`src/rtl/avalon_sram_slave.sv`:
```
// Avalon-style bus slave driving an asynchronous 16-bit SRAM with a fixed-latency
// SETUP / ACCESS / ACK / RECOVER strobe sequence; every output is registered.
module avalon_sram_slave #(
    parameter int unsigned WAIT_CYCLES = 2
) (
    input  logic        iCLK,
    input  logic        iRST,
    input  logic [23:0] iAddr,
    input  logic        iRead,
    input  logic        iWrite,
    input  logic [1:0]  iBE,
    input  logic [15:0] iData,
    output logic        oACK,
    output logic [15:0] oData,
    output logic [17:0] oSRAM_ADDR,
    output logic [15:0] oSRAM_DQ,
    output logic        oSRAM_DQ_OE,
    input  logic [15:0] iSRAM_DQ,
    output logic        oSRAM_CE_N,
    output logic        oSRAM_OE_N,
    output logic        oSRAM_WE_N,
    output logic        oSRAM_UB_N,
    output logic        oSRAM_LB_N
);

    localparam int unsigned CNT_W  = 4;
    localparam int unsigned ADDR_W = 18;
    localparam int unsigned DATA_W = 16;
    localparam int unsigned BE_W   = 2;

    typedef enum logic [2:0] {
        IDLE    = 3'd0,
        SETUP   = 3'd1,
        ACCESS  = 3'd2,
        ACK     = 3'd3,
        RECOVER = 3'd4
    } state_t;

    state_t              state_q, state_d;
    logic [CNT_W-1:0]    cnt_q, cnt_d;
    logic [ADDR_W-1:0]   lat_addr_q, lat_addr_d;
    logic [DATA_W-1:0]   lat_data_q, lat_data_d;
    logic [BE_W-1:0]     lat_be_q, lat_be_d;
    logic                lat_wr_q, lat_wr_d;

    logic                ack_d;
    logic [DATA_W-1:0]   rdata_d;
    logic [ADDR_W-1:0]   sram_addr_d;
    logic [DATA_W-1:0]   sram_dq_d;
    logic                sram_dq_oe_d;
    logic                ce_n_d, oe_n_d, we_n_d, ub_n_d, lb_n_d;

    logic                accept_c;
    logic                unused_addr_bits;

    // Only bit 23 decodes the slave; bits 22:18 are don't-care.
    assign unused_addr_bits = ^iAddr[22:18];
    assign accept_c = ~iAddr[23] & (iRead ^ iWrite);

    // Next-state, latched request fields and next values of the registered outputs.
    always_comb begin
        state_d      = state_q;
        cnt_d        = cnt_q;
        lat_addr_d   = lat_addr_q;
        lat_data_d   = lat_data_q;
        lat_be_d     = lat_be_q;
        lat_wr_d     = lat_wr_q;
        rdata_d      = oData;
        ack_d        = 1'b0;
        sram_addr_d  = oSRAM_ADDR;
        sram_dq_d    = oSRAM_DQ;
        sram_dq_oe_d = 1'b0;
        ce_n_d       = 1'b1;
        oe_n_d       = 1'b1;
        we_n_d       = 1'b1;
        ub_n_d       = 1'b1;
        lb_n_d       = 1'b1;

        case (state_q)
            IDLE: begin
                if (accept_c) begin
                    lat_addr_d = iAddr[ADDR_W-1:0];
                    lat_data_d = iData;
                    lat_be_d   = iBE;
                    lat_wr_d   = iWrite;
                    cnt_d      = '0;
                    state_d    = SETUP;
                end
            end
            SETUP: begin
                cnt_d   = CNT_W'(WAIT_CYCLES - 1);
                state_d = ACCESS;
            end
            ACCESS: begin
                if (cnt_q == '0) begin
                    state_d = ACK;
                    if (!lat_wr_q) begin
                        rdata_d = {lat_be_q[1] ? iSRAM_DQ[15:8] : 8'h00,
                                   lat_be_q[0] ? iSRAM_DQ[7:0]  : 8'h00};
                    end
                end else begin
                    cnt_d = cnt_q - CNT_W'(1);
                end
            end
            ACK:     state_d = RECOVER;
            RECOVER: state_d = IDLE;
            default: state_d = IDLE;
        endcase

        // Pins are a function of the state being entered so they line up with it.
        if (state_d == SETUP || state_d == ACCESS || state_d == ACK) begin
            ce_n_d       = 1'b0;
            ub_n_d       = ~lat_be_d[1];
            lb_n_d       = ~lat_be_d[0];
            sram_addr_d  = lat_addr_d;
            sram_dq_oe_d = lat_wr_d;
            if (lat_wr_d) begin
                sram_dq_d = lat_data_d;
            end
            if (state_d == ACCESS) begin
                we_n_d = ~lat_wr_d;
                oe_n_d = lat_wr_d;
            end
            if (state_d == ACK) begin
                ack_d = 1'b1;
            end
        end
    end

    always_ff @(posedge iCLK) begin
        if (iRST) begin
            state_q     <= IDLE;
            cnt_q       <= '0;
            lat_addr_q  <= '0;
            lat_data_q  <= '0;
            lat_be_q    <= '0;
            lat_wr_q    <= 1'b0;
            oACK        <= 1'b0;
            oData       <= '0;
            oSRAM_ADDR  <= '0;
            oSRAM_DQ    <= '0;
            oSRAM_DQ_OE <= 1'b0;
            oSRAM_CE_N  <= 1'b1;
            oSRAM_OE_N  <= 1'b1;
            oSRAM_WE_N  <= 1'b1;
            oSRAM_UB_N  <= 1'b1;
            oSRAM_LB_N  <= 1'b1;
        end else begin
            state_q     <= state_d;
            cnt_q       <= cnt_d;
            lat_addr_q  <= lat_addr_d;
            lat_data_q  <= lat_data_d;
            lat_be_q    <= lat_be_d;
            lat_wr_q    <= lat_wr_d;
            oACK        <= ack_d;
            oData       <= rdata_d;
            oSRAM_ADDR  <= sram_addr_d;
            oSRAM_DQ    <= sram_dq_d;
            oSRAM_DQ_OE <= sram_dq_oe_d;
            oSRAM_CE_N  <= ce_n_d;
            oSRAM_OE_N  <= oe_n_d;
            oSRAM_WE_N  <= we_n_d;
            oSRAM_UB_N  <= ub_n_d;
            oSRAM_LB_N  <= lb_n_d;
        end
    end

endmodule

```
`config.mk`:
```
export PLATFORM = ihp-sg13g2
export DESIGN_NAME = avalon_sram_slave
export DESIGN_NICKNAME = d
export VERILOG_FILES = /design/src/rtl/avalon_sram_slave.sv
export SDC_FILE = /design/constraint.sdc
export NUM_CORES = 1
export LEC_CHECK = 0
export ABC_CLOCK_PERIOD_IN_PS = 1700
export BUFFER_PORTS_ARGS = -buffer_cell sg13g2_buf_2
export CAP_MARGIN = 15
export CORE_ASPECT_RATIO = 0.8
export CORE_UTILIZATION = 53
export DETAILED_ROUTE_END_ITERATION = 6
export GPL_ROUTABILITY_DRIVEN = 0
export GPL_TIMING_DRIVEN = 1
export PLACE_DENSITY_LB_ADDON = 0.05
export SYNTH_ARGS = -nofsm -noshare
export SYNTH_HDL_FRONTEND = slang
export SYNTH_SLANG_ARGS = --single-unit
```
`constraint.sdc`:
```
create_clock -name iCLK -period 1.7 [get_ports iCLK]
set_input_delay 0.17 -clock iCLK [delete_from_list [all_inputs] [get_ports iCLK]]
set_output_delay 0.17 -clock iCLK [all_outputs]
set_load 0.01 [all_outputs]
```
; After elaboration in Yosys (flattened, before gate mapping)
; Cells that the tools add are included.
[totals]
reg_bits = 101
inputBits = 62
word_cells = 62
out_inout_bits = 57
[op_classes]
n_mux = 18
reduce_logical = 10
n_eq_ne = 8
bitwise = 9
addsub = 1
[ops]
columns = operator, count
row1 = $mux 18, 2
row2 = $mux 16, 2
row3 = $mux 8, 2
row4 = $eq 3x2->1 const B, 4
row5 = $pmux 3 s4, 1
row6 = $pmux 4 s3, 1
row7 = $mux 4, 2
row8 = $not 1->1, 7
row9 = $eq 3x1->1 const B, 2
row10 = $mux 3, 2
row11 = $reduce_and 3->1, 2
row12 = $logic_not 4->1, 1
row13 = $mux 1, 4
row14 = $mux 2, 2
row15 = $ne 2x2->1 const B, 2
row16 = $sub 4x1->4 const B, 1
row17 = $logic_not 3->1, 1
row18 = $reduce_bool 3->1, 1
row19 = $reduce_or 3->1, 1
row20 = $logic_or 1x1->1, 2
row21 = $reduce_and 2->1, 1
row22 = $reduce_or 2->1, 1
row23 = $and 1x1->1, 1
row24 = $xor 1x1->1, 1

; Longest topological paths before layout
; Gate-level depths: netlist of the first run.
[logic_depth]
ltp_word = 9
depth_mapped = 8
mapped_depth_nobuf = 5

; Worst setup path before layout of the first run
; OpenSTA, ideal clock, no wires.
[synth_path]
path_kind = register to register
from = register state_q[2]
to = register oSRAM_DQ[10]
stages_incl_launch_ff = 8
n_path_buf = 2
arrival_ns = 1.140
setup_time_ns = 0.122
t_required_ns = 1.578
path_slack_ns = 0.439
cell_sequence = dfrbpq_1 -> nor4_2 -> a21oi_1 -> a221oi_1 -> nand2b_1 -> buf_8 -> buf_16 -> mux2_1
[synth_via]
elab_chain_len = 6
elab_cells_between_ends = 15
cone_classes = eq/ne: 6 / mux: 5 / reduce/logical: 4
[synth_lines]
columns = item, line
row1 = "start, declared", 39  ; state_t state_q, state_d;
row2 = "start signal, assigned", 149  ; state_q <= state_d;
row3 = "$eq 3x2->1, or another cell as far along", 79  ; case (state_q)
row4 = $pmux 3 s4, 79
row5 = $eq 3x1->1 / $eq 3x2->1 (equally long branches), 111  ; if (state_d == SETUP || state_d == ACCESS || state_d == ACK) begin
row6 = $logic_or 1x1->1 (2 in a row), 111
row7 = $reduce_and 2->1 (no line), --
row8 = "end signal, assigned", 158  ; oSRAM_DQ <= sram_dq_d;
row9 = "end, declared", 16  ; output logic [15:0] oSRAM_DQ,
; Parallel ways exist; a longest one is shown, timed or not.
; A chain may end at the register's enable or synchronous reset.

; Final worst setup path of the first run
[layout_path]
from = register state_q[2]
to = register oSRAM_ADDR[2]
[layout_via]
elab_chain_len = 5
elab_cells_between_ends = 13
cone_classes = eq/ne: 6 / mux: 4 / reduce/logical: 3
[layout_lines]
columns = item, line
row1 = "$eq 3x2->1, or another cell as far along", 79
row2 = $pmux 3 s4, 79
row3 = $eq 3x1->1 / $eq 3x2->1 (equally long branches), 111
row4 = $logic_or 1x1->1 (2 in a row), 111
row5 = "end signal, assigned", 157  ; oSRAM_ADDR <= sram_addr_d;
row6 = "end, declared", 15  ; output logic [17:0] oSRAM_ADDR,
; Parallel ways exist; a longest one is shown, timed or not.

==> results of run 1 <==
cells in the mapped netlist, types with 2 or more instances:
| master | n |
|---|---|
| inv_1 | 3 |
| a21oi_1 | 38 |
| nand2_1 | 59 |
| buf_8 | 5 |
| buf_2 | 2 |
| nand3_1 | 16 |
| dfrbpq_1 | 101 |
| nor2b_1 | 38 |
| nor3_1 | 20 |
| buf_1 | 18 |
| o21ai_1 | 4 |
| a221oi_1 | 2 |
| mux2_1 | 34 |
| nor4_2 | 3 |
| nand2b_1 | 7 |
| nor2_1 | 43 |
final cells by class:
cell class	instances	area, um2	share of cell area (%)
Multi-Input combinational cell	278	2740	26.5
Clock inverter	11	59.9	0.578
Sequential cell	101	4950	47.8
Inverter	3	16.3	0.158
Clock buffer	17	392	3.78
Timing Repair Buffer	160	1460	14.1
Tie cell	101	733	7.08
cell families after synthesis:
| logic type | count (synthesis) | synth area share, % |
|---|---|---|
| simple gates | 197 | 20.9 |
| other cells | 1 | 0.0903 |
| mux | 34 | 7.67 |
| compound gates | 46 | 5.39 |
| buf+inv | 30 | 4.27 |
| xor+xnor | 1 | 0.181 |
| flops | 101 | 61.5 |
through the flow:
| step | area (um2) | std cells |
|---|---|---|
| 2_1_floorplan | 8770 | 510 |
| 3_3_place_gp | 9770 | 635 |
| 3_5_place_dp | 9770 | 635 |
| 4_1_cts | 10200 | 664 |
| 5_1_grt | 10400 | 671 |
| 6_report | 10400 | 671 |
sequential cells by signal, summed over array words and instances (netlist names):
signal	flops
state_q	3
oSRAM_LB_N	1
oSRAM_ADDR	18
oSRAM_DQ	16
oSRAM_CE_N	1
lat_be_q	2
oSRAM_WE_N	1
oSRAM_UB_N	1
cnt_q	4
lat_addr_q	18
lat_data_q	16
oSRAM_OE_N	1
lat_wr_q	1
oData	16
oSRAM_DQ_OE	1
oACK	1
path summary, 6_finish.rpt:
path / endpoint / slack, ns / cells past startpoint
max: oSRAM_ADDR[2]$_SDFFE_PP0P_ / 0.25 / 7
max reg2reg: oSRAM_ADDR[2]$_SDFFE_PP0P_ / 0.25 / 7
min: oData[14]$_SDFFE_PP0P_ / 0.02 / 3
min reg2reg: oData[10]$_SDFFE_PP0P_ / 0.29 / 2
power by group through the flow:
stage,Clock (mW),Sequential [mW],Combinational [mW]
2_1_floorplan,0,3.50,0.389
3_3_place_gp,0,3.49,0.572
3_5_place_dp,0,3.49,0.587
4_1_cts,1.36,3.46,0.591
5_1_grt,1.46,3.47,0.671
6_report,1.33,3.46,0.597
critical path: stages (launching register included):
cell      delay, ns
dfrbpq_1       0.26
nor4_2         0.23
nor2b_1        0.18
buf_2          0.13
buf_1          0.19
mux2_1         0.22
nor2_1         0.07
nor3_1         0.05
per-layer routing:
metal	part of all wire (%)	track usage (%)	routed length, um
Metal4	0.71	0	105
Metal3	42	11.9	6160
Metal2	57	21.1	8410
Metal5	0.048	0	7
timing repair:
action | 4_1_cts | 5_1_grt
hold buffers | 1 | 7
endpoints found under the setup margin | 0 | 0
hold endpoints to repair | 1 | 7
==> results.cfg, run 1 <==
[synthesis]
yosys.area.top_type = dfrbpq_1
syn_area_per_cell_um2 = 19.6
synth_top_area_share_pct = 61.5
synthesis.instances = 410
ys.warnings.count = 1
ys_seq_elements = 101
netlist_area_um2 = 8040
ys_seq_area_share_pct = 61.5
synthFlopType = dfrbpq_1
yosys-top-cells-area = dfrbpq_1 62%, mux2_1 7.7%, nand2_1 5.3%, a21oi_1 4.3%, nor2b_1 4.3%
ys_types = 33

[power]
comb_power_share_pct = 11.1
p_leak_nw = 314
finalPower_mw = 5.38
p_int_mw = 4.42
vdd_drop_max_uv = 5720
powerDensity_nw_per_um2 = 520
net-switching-power_mw = 0.963
clockPowerShare_pct = 24.7
p_seq_share_pct = 64.2
switching_share_pct = 17.9

[finish]
drive_gt1_share_pct = 21.5
syn_to_final_growth_pct = 28.8
mostFrequentLayoutCell = buf_2
antenna_cells = 0
n_fill_cell = 697
layout_common_cells = 118 x buf_2, 101 x dfrbpq_1, 101 x tiehi
final_util_pct = 71.3
layout.nets = 724

[drt]
dr.first_iter.drc_count = 178
num_vias = 3302
antenna_left = 0
drt_first_pass_iters = 4
drcViolationCount = 0
drt-wirelength-per-cell_um = 21.9
totalWireLength_um = 14700
via_per_inst = 4.92

[placement]
port_buffers = 113
pre_cts_ws_ns = 0.225
dp_hpwl_um = 11500

[cts]
cts_max_path_buffers = 2
cts_tree = built
cts_inserted_buffers = 17
cts-root-buf = buf_4
clkTransAtPathRegs_ns = 0.04
cts_setup_buffers = 0
cts_sinks = 101
insertion_delay_ns = 0.34
cts_max_level = 4
post_cts_resized = 0

[die]
rows = 28
taps = 0
die_y_um = 145
die_area_um2 = 25100
fp.coreArea_um2 = 14500
die_x_um = 173
initial_utilization_pct = 55.3
ios = 119

[setup_path]
required_ns = 1.92
criticalPathCategory = reg2reg
crit_path_start = state_q[2]$_SDFF_PP0_
end_kind = flip-flop
rr_startpoint = state_q[2]$_SDFF_PP0_
arrival_ns = 1.68
crit_fanout = 8
start_kind = flip-flop

[sta]
hold_viol = 0
slew_violations = 0
rsz0062_at_grt = no
fmax_mhz = 688
min_period_ns = 1.45
tightest_slew_ns = 0.321
finalSetupViolCount = 0
finalWorstSetupSlack_ns = 0.246
skew_ns = 0.00378
period_share_pct = 85.6
tns_ns = 0
fin_hold_ws_ns = 0.0153
fanout_violations = 1
relSlewSlack_pct = 87.2

[global_routing]
grt-ovfl-total = 0
grt_start_max_net_pins = 17
grt_pass1_wl_um = 23000
grt_pass1_vias = 3545
antenna_found_initial = 0
track_usage_pct = 8.04

[run_status]
outcome = finished, violations left
violations = fanout limit

[hold_path]
hold_path_startpoint = iSRAM_DQ[14]
min-delay-path-class = in2reg

[run]
maxCapViolations = 0
Note: power is estimated with default switching activity, not from simulation.
==> inputs of run 2 (changes only) <==
Settings changed: BUFFER_PORTS_ARGS -buffer_cell sg13g2_buf_2 to -buffer_cell sg13g2_buf_1, GPL_ROUTABILITY_DRIVEN 0 to unset, MAX_ROUTING_LAYER set to Metal4.
==> run 2 against run 1 <==
Net effect: the run still ends with fanout limit unresolved; sequential share of layout area up 0.24 points; clock-buffer cell count is the same; clock skew is 0.0035 ns higher; design area is 0.49% lower; non-clock buffer count is 11 higher; critical path type unchanged; critical endpoint is now oSRAM_ADDR[15]$_SDFFE_PP0P_; highest routed layer is now Metal4.
==> results.cfg, run 2 (same netlist as run 1, synthesis figures left out) <==
[run_status]
outcome = finished, violations left
violations = fanout limit

[sta]
relSlewSlack_pct = 87.8
fanout_violations = 1
min_period_ns = 1.48
fin_hold_ws_ns = 0.0129
skew_ns = 0.00733
finalSetupViolCount = 0
slew_violations = 0
tns_ns = 0
period_share_pct = 86.9
fmax_mhz = 677
rsz0062_at_grt = no
tightest_slew_ns = 0.307
hold_viol = 0

[finish]
layout_common_cells = 148 x buf_1, 101 x dfrbpq_1, 101 x tiehi
drive_gt1_share_pct = 4.40
syn_to_final_growth_pct = 28.2
antenna_cells = 0
reg_top3 = lat_addr_q (18), oSRAM_ADDR (18)
mostFrequentLayoutCell = buf_1
layout.nets = 735

[drt]
dr_wl_metal4_um = 312
drt_first_pass_iters = 4
dr.first_iter.drc_count = 126
dr_wl_metal3_um = 6140
via_per_inst = 4.89
antenna_left = 0
totalWireLength_um = 14700
drt-metal2-wl_um = 8270
num_vias = 3335
drcViolationCount = 0
drt-wirelength-per-cell_um = 21.6

[die]
taps = 0
die_x_um = 173
ios = 119
die_area_um2 = 25100
initial_utilization_pct = 55.3
die_y_um = 145
fp.coreArea_um2 = 14500
rows = 28

[hold_path]
min-delay-path-class = in2reg

[placement]
port_buffers = 113
dp_hpwl_um = 11200
place_congestion = 0.610

[global_routing]
grt-ovfl-total = 0
grt_pass1_wl_um = 23500
antenna_found_initial = 0
track_usage_pct = 11.3
grt_start_max_net_pins = 17
grt_pass1_vias = 3696

[cts]
cts_inserted_buffers = 17
clkTransAtPathRegs_ns = 0.04
cts_max_path_buffers = 2
cts_max_level = 4
insertion_delay_ns = 0.35
cts-root-buf = buf_4
post_cts_resized = 0
cts_sinks = 101
cts_tree = built

[setup_path]
reg2reg_slack_ns = 0.22
r2r-end = oSRAM_ADDR[15]$_SDFFE_PP0P_
worst-path-stages = 7
end_kind = flip-flop
start_kind = flip-flop
required_ns = 1.93
critical_path_buf_inv_count = 2
rr_startpoint = state_q[2]$_SDFF_PP0_
cp-endpoint = oSRAM_ADDR[15]$_SDFFE_PP0P_
crit_fanout = 8
cp_top_family = simple AND/OR/NAND/NOR gates
slowest_delay_ns = 0.27
arrival_ns = 1.70
criticalPathCategory = reg2reg
crit_path_start = state_q[2]$_SDFF_PP0_
path_cells = nor4_2, nor2b_1, buf_2, buf_1, mux2_1, nor2_1, nor3_1
crit_slowest_cell = dfrbpq_1
reg2reg_depth = 7

[power]
p_leak_nw = 318
powerDensity_nw_per_um2 = 520
vdd_drop_max_uv = 7880

[run]
maxCapViolations = 0
[run 2: worst reg2reg max path, stage delays in order, from the launching register on]
cell      delay (ns)
dfrbpq_1        0.27
nor4_2          0.23
nor2b_1         0.17
buf_2           0.17
buf_1           0.19
mux2_1          0.21
nor2_1          0.07
nor3_1          0.05
[run 2: power breakdown]
part / switching [mW] / internal [mW]
Combinational: 0.319 / 0.258
Sequential: 0.0463 / 3.41
Clock: 0.592 / 0.731
[run 2: layer usage]
| layer | up-vias | share of wire, % | GRT usage, % |
|---|---|---|---|
| Metal3 | 44 | 42 | 12.5 |
| Metal4 | 0 | 2.1 | 0.176 |
| Metal2 | 1411 | 56 | 21.0 |
| Metal1 | 1880 | - | - |
| Metal5 | - | 0 | - |
[run 2: how the worst min path moves through the flow]
stage / from / to / slack, ns / cells past startpoint
floorplan: lat_data_q[0]$_SDFF_PP0_ / lat_data_q[0]$_SDFF_PP0_ / 0.28 / 2
global placement: oData[11]$_SDFFE_PP0P_ / oData[11]$_SDFFE_PP0P_ / 0.28 / 2
detailed placement: oData[14]$_SDFFE_PP0P_ / oData[14]$_SDFFE_PP0P_ / 0.29 / 2
CTS: iSRAM_DQ[3] / oData[3]$_SDFFE_PP0P_ / 0.0005 / 3
global route: iSRAM_DQ[8] / oData[8]$_SDFFE_PP0P_ / 0.0003 / 3
finish: iData[10] / lat_data_q[10]$_SDFF_PP0_ / 0.01 / 3
[run 2: through the flow]
stage          setup slack (ns)  power, mW  cells  util (%)  area (um2)
2_1_floorplan             0.439       3.89    510         -        8770
3_3_place_gp              0.191       4.03    636      65.8        9560
3_5_place_dp              0.163       4.05    636      65.8        9560
4_1_cts                   0.205       5.37    675      70.1       10200
5_1_grt                  0.0906       5.56    682      70.9       10300
6_report                  0.223       5.36    682      70.9       10300
[run 2: layout make-up]
class | instances | area (um2)
multi-input cells | 278 | 2740
repair buffers | 171 | 1410
clock buffers | 17 | 392
tie cells | 101 | 733
flip-flops and latches | 101 | 4950
fillers | 675 | 4230
inverters | 3 | 16.3
clock inverters | 11 | 59.9
[run 2: timing repair]
action / 4_1_cts / 5_1_grt
setup buffers: 0 / 0
endpoints found under the setup margin: 0 / 0
hold buffers: 11 / 7
hold endpoints to repair: 11 / 7
==> inputs of run 3 (changes only) <==
Settings changed: ABC_AREA set to 1, CORE_UTILIZATION 53 to 54, CTS_CLUSTER_SIZE set to 4.
==> run 3 against run 2 <==
Net effect: the flow still finishes with violations (fanout limit); total power increased by 15%; clock-buffer cell count unchanged; hold slack improved by 0.047 ns; largest cell class unchanged; worst setup slack improved by 0.032 ns; routed wire length grew 4.8%.
==> results.cfg, run 3 <==
[synthesis]
ys_seq_area_share_pct = 58.6
synth-xor-area-share_pct = 0
synthFlopType = dfrbpq_1
ys_types = 25
yosys.area.top_type = dfrbpq_1
ys.warnings.count = 1
synth_top_area_share_pct = 58.6
synthSimpleGateAreaFrac_pct = 27.8
syn_area_per_cell_um2 = 17.0
netlist_area_um2 = 8450
synthMuxAreaShare_pct = 0
yosys-top-cells-area = dfrbpq_1 59%, nand2_2 5.9%, nor2_1 5.4%, nand2b_1 5.4%, nand2_1 5.2%
ys_top_cells_by_count = 101 x dfrbpq_1, 63 x nor2_1, 60 x nand2_1
synth_comb_area_leader = simple AND/OR/NAND/NOR gates
synthesis.instances = 497
yosysMostFrequentCell = dfrbpq_1
synth_compound_area_share_pct = 7.02
ys_seq_elements = 101

[setup_path]
crit_slowest_cell = dfrbpq_1
required_ns = 1.87
start_kind = flip-flop
critical_path_buf_inv_count = 3
criticalPathCategory = reg2reg
reg2reg_depth = 9
cp_top_family = buffers and inverters
crit_path_start = state_q[2]$_SDFF_PP0_
crit_fanout = 8
slowest_delay_ns = 0.21
arrival_ns = 1.61
end_kind = flip-flop
reg2reg_slack_ns = 0.25
path_cells = nor2_2, nand2_2, a21oi_2, buf_4, buf_1, buf_1, nand2b_1, o21ai_1, o21ai_1
worst-path-stages = 9
rr_startpoint = state_q[2]$_SDFF_PP0_
r2r-end = oSRAM_ADDR[12]$_SDFFE_PP0P_
cp-endpoint = oSRAM_ADDR[12]$_SDFFE_PP0P_

[power]
vdd_drop_max_uv = 5910
powerDensity_nw_per_um2 = 574
switching_share_pct = 17.9
comb_power_share_pct = 8.9
p_seq_share_pct = 56.5
p_leak_nw = 337
p_int_mw = 5.07
clockPowerShare_pct = 34.6
net-switching-power_mw = 1.10

[cts]
cts_sinks = 101
cts_setup_buffers = 0
cts_inserted_buffers = 17
cts_hold_buf = 0
cts_tree = built
insertion_delay_ns = 0.30
cts-root-buf = buf_8
post_cts_resized = 0
cts_max_level = 4
clkTransAtPathRegs_ns = 0.03
cts_max_path_buffers = 2

[finish]
antenna_cells = 0
mostFrequentLayoutCell = buf_1
layout_common_cells = 147 x buf_1, 101 x dfrbpq_1, 101 x tiehi
drive_gt1_share_pct = 11.5
layout.nets = 803
reg_top3 = lat_addr_q (18), oSRAM_ADDR (18)
syn_to_final_growth_pct = 27.3

[drt]
drt-metal2-wl_um = 8520
totalWireLength_um = 15400
num_vias = 3658
dr_wl_metal4_um = 288
drt-wirelength-per-cell_um = 20.6
drt_first_pass_iters = 4
dr.first_iter.drc_count = 127
drcViolationCount = 0
dr_wl_metal3_um = 6630
antenna_left = 0
via_per_inst = 4.88

[sta]
hold_viol = 0
period_share_pct = 85.0
min_period_ns = 1.45
finalSetupViolCount = 0
fanout_violations = 1
relSlewSlack_pct = 89.1
skew_ns = 0.0205
tightest_slew_ns = 0.275
tns_ns = 0
rsz0062_at_grt = no
fmax_mhz = 692
finalWorstSetupSlack_ns = 0.255
slew_violations = 0

[global_routing]
antenna_found_initial = 0
track_usage_pct = 11.6
grt_pass1_vias = 3974
grt-ovfl-total = 0
grt_pass1_wl_um = 24600
grt_start_max_net_pins = 17

[placement]
pre_cts_ws_ns = 0.250
port_buffers = 113
place_congestion = 0.638
dp_hpwl_um = 12000

[die]
die_area_um2 = 25700
rows = 29
die_x_um = 175
fp.coreArea_um2 = 15300
ios = 119
die_y_um = 147
taps = 0
initial_utilization_pct = 55.4

[run_status]
violations = fanout limit
outcome = finished, violations left

[hold_path]
min-delay-path-class = in2reg

[run]
maxCapViolations = 0
-- run 3: cell count changes after synthesis, sizes merged, moves of 3 or more --
cell    delta
nor2b     -21
nand2b    +42
nor3       -3
mux2      -34
nor4       -3
o21ai     +37
inv       +34
nand3     -11
nor2      +24
a21oi     -16
nand2     +47
-- run 3: area by class of cell --
| cell class | instances | area, um2 |
|---|---|---|
| multi-input cells | 332 | 2940 |
| inverters | 37 | 207 |
| tie cells | 101 | 733 |
| clock buffers | 17 | 749 |
| flip-flops and latches | 101 | 4950 |
| fillers | 764 | 4510 |
| clock inverters | 11 | 59.9 |
| repair buffers | 151 | 1110 |
-- run 3: worst min-delay path by stage --
stage	depth (start not counted)	slack, ns	end	startpoint
after detailed placement	2	0.28	oSRAM_ADDR[1]$_SDFFE_PP0P_	oSRAM_ADDR[1]$_SDFFE_PP0P_
after CTS	3	0.05	oData[14]$_SDFFE_PP0P_	iSRAM_DQ[14]
final	3	0.06	oData[14]$_SDFFE_PP0P_	iSRAM_DQ[14]
after global routing	3	0.03	oData[15]$_SDFFE_PP0P_	iSRAM_DQ[15]
after floorplan	2	0.28	lat_be_q[1]$_SDFF_PP0_	iBE[1]
after global placement	2	0.28	oSRAM_ADDR[13]$_SDFFE_PP0P_	oSRAM_ADDR[13]$_SDFFE_PP0P_
-- run 3: cells by family (layout without fill, tap and decap cells) --
| family | after synthesis | count (layout) |
|---|---|---|
| AND/OR/NAND/NOR | 268 | 268 |
| other | 1 | 101 |
| AO/OA/AOI/OAI | 64 | 64 |
| flip-flops | 101 | 101 |
| buffers and inverters | 63 | 216 |
-- run 3: worst register-to-register path, stage delays in order, from the launching register on --
cell	delay, ns
dfrbpq_1	0.21
nor2_2	0.14
nand2_2	0.09
a21oi_2	0.17
buf_4	0.18
buf_1	0.10
buf_1	0.17
nand2b_1	0.09
o21ai_1	0.07
o21ai_1	0.08
-- run 3: power groups by stage --
stage | clock (mW) | combinational (mW) | sequential, mW
after floorplan | 0 | 0.379 | 3.53
after global placement | 0 | 0.530 | 3.51
after detailed placement | 0 | 0.544 | 3.52
after CTS | 2.17 | 0.551 | 3.49
after global routing | 2.26 | 0.622 | 3.50
final | 2.14 | 0.550 | 3.49
-- run 3: routing by layer --
metal / part of all wire (%) / global-route usage, % / vias to the layer above
Metal2: 55 / 20.9 / 1594
Metal5: 0 / - / -
Metal3: 43 / 13.2 / 43
Metal4: 1.9 / 0.196 / 0
Metal1: - / - / 2021
-- run 3: per-stage QoR --
step	util, %	area [um2]	cells	power, mW	hold WS [ns]
after floorplan	-	9170	597	3.90	0.283
after global placement	65.2	9940	722	4.04	0.276
after detailed placement	65.2	9940	722	4.06	0.281
after CTS	70.5	10800	750	6.21	0.0481
after global routing	70.5	10800	750	6.38	0.0320
final	70.5	10800	750	6.18	0.0603
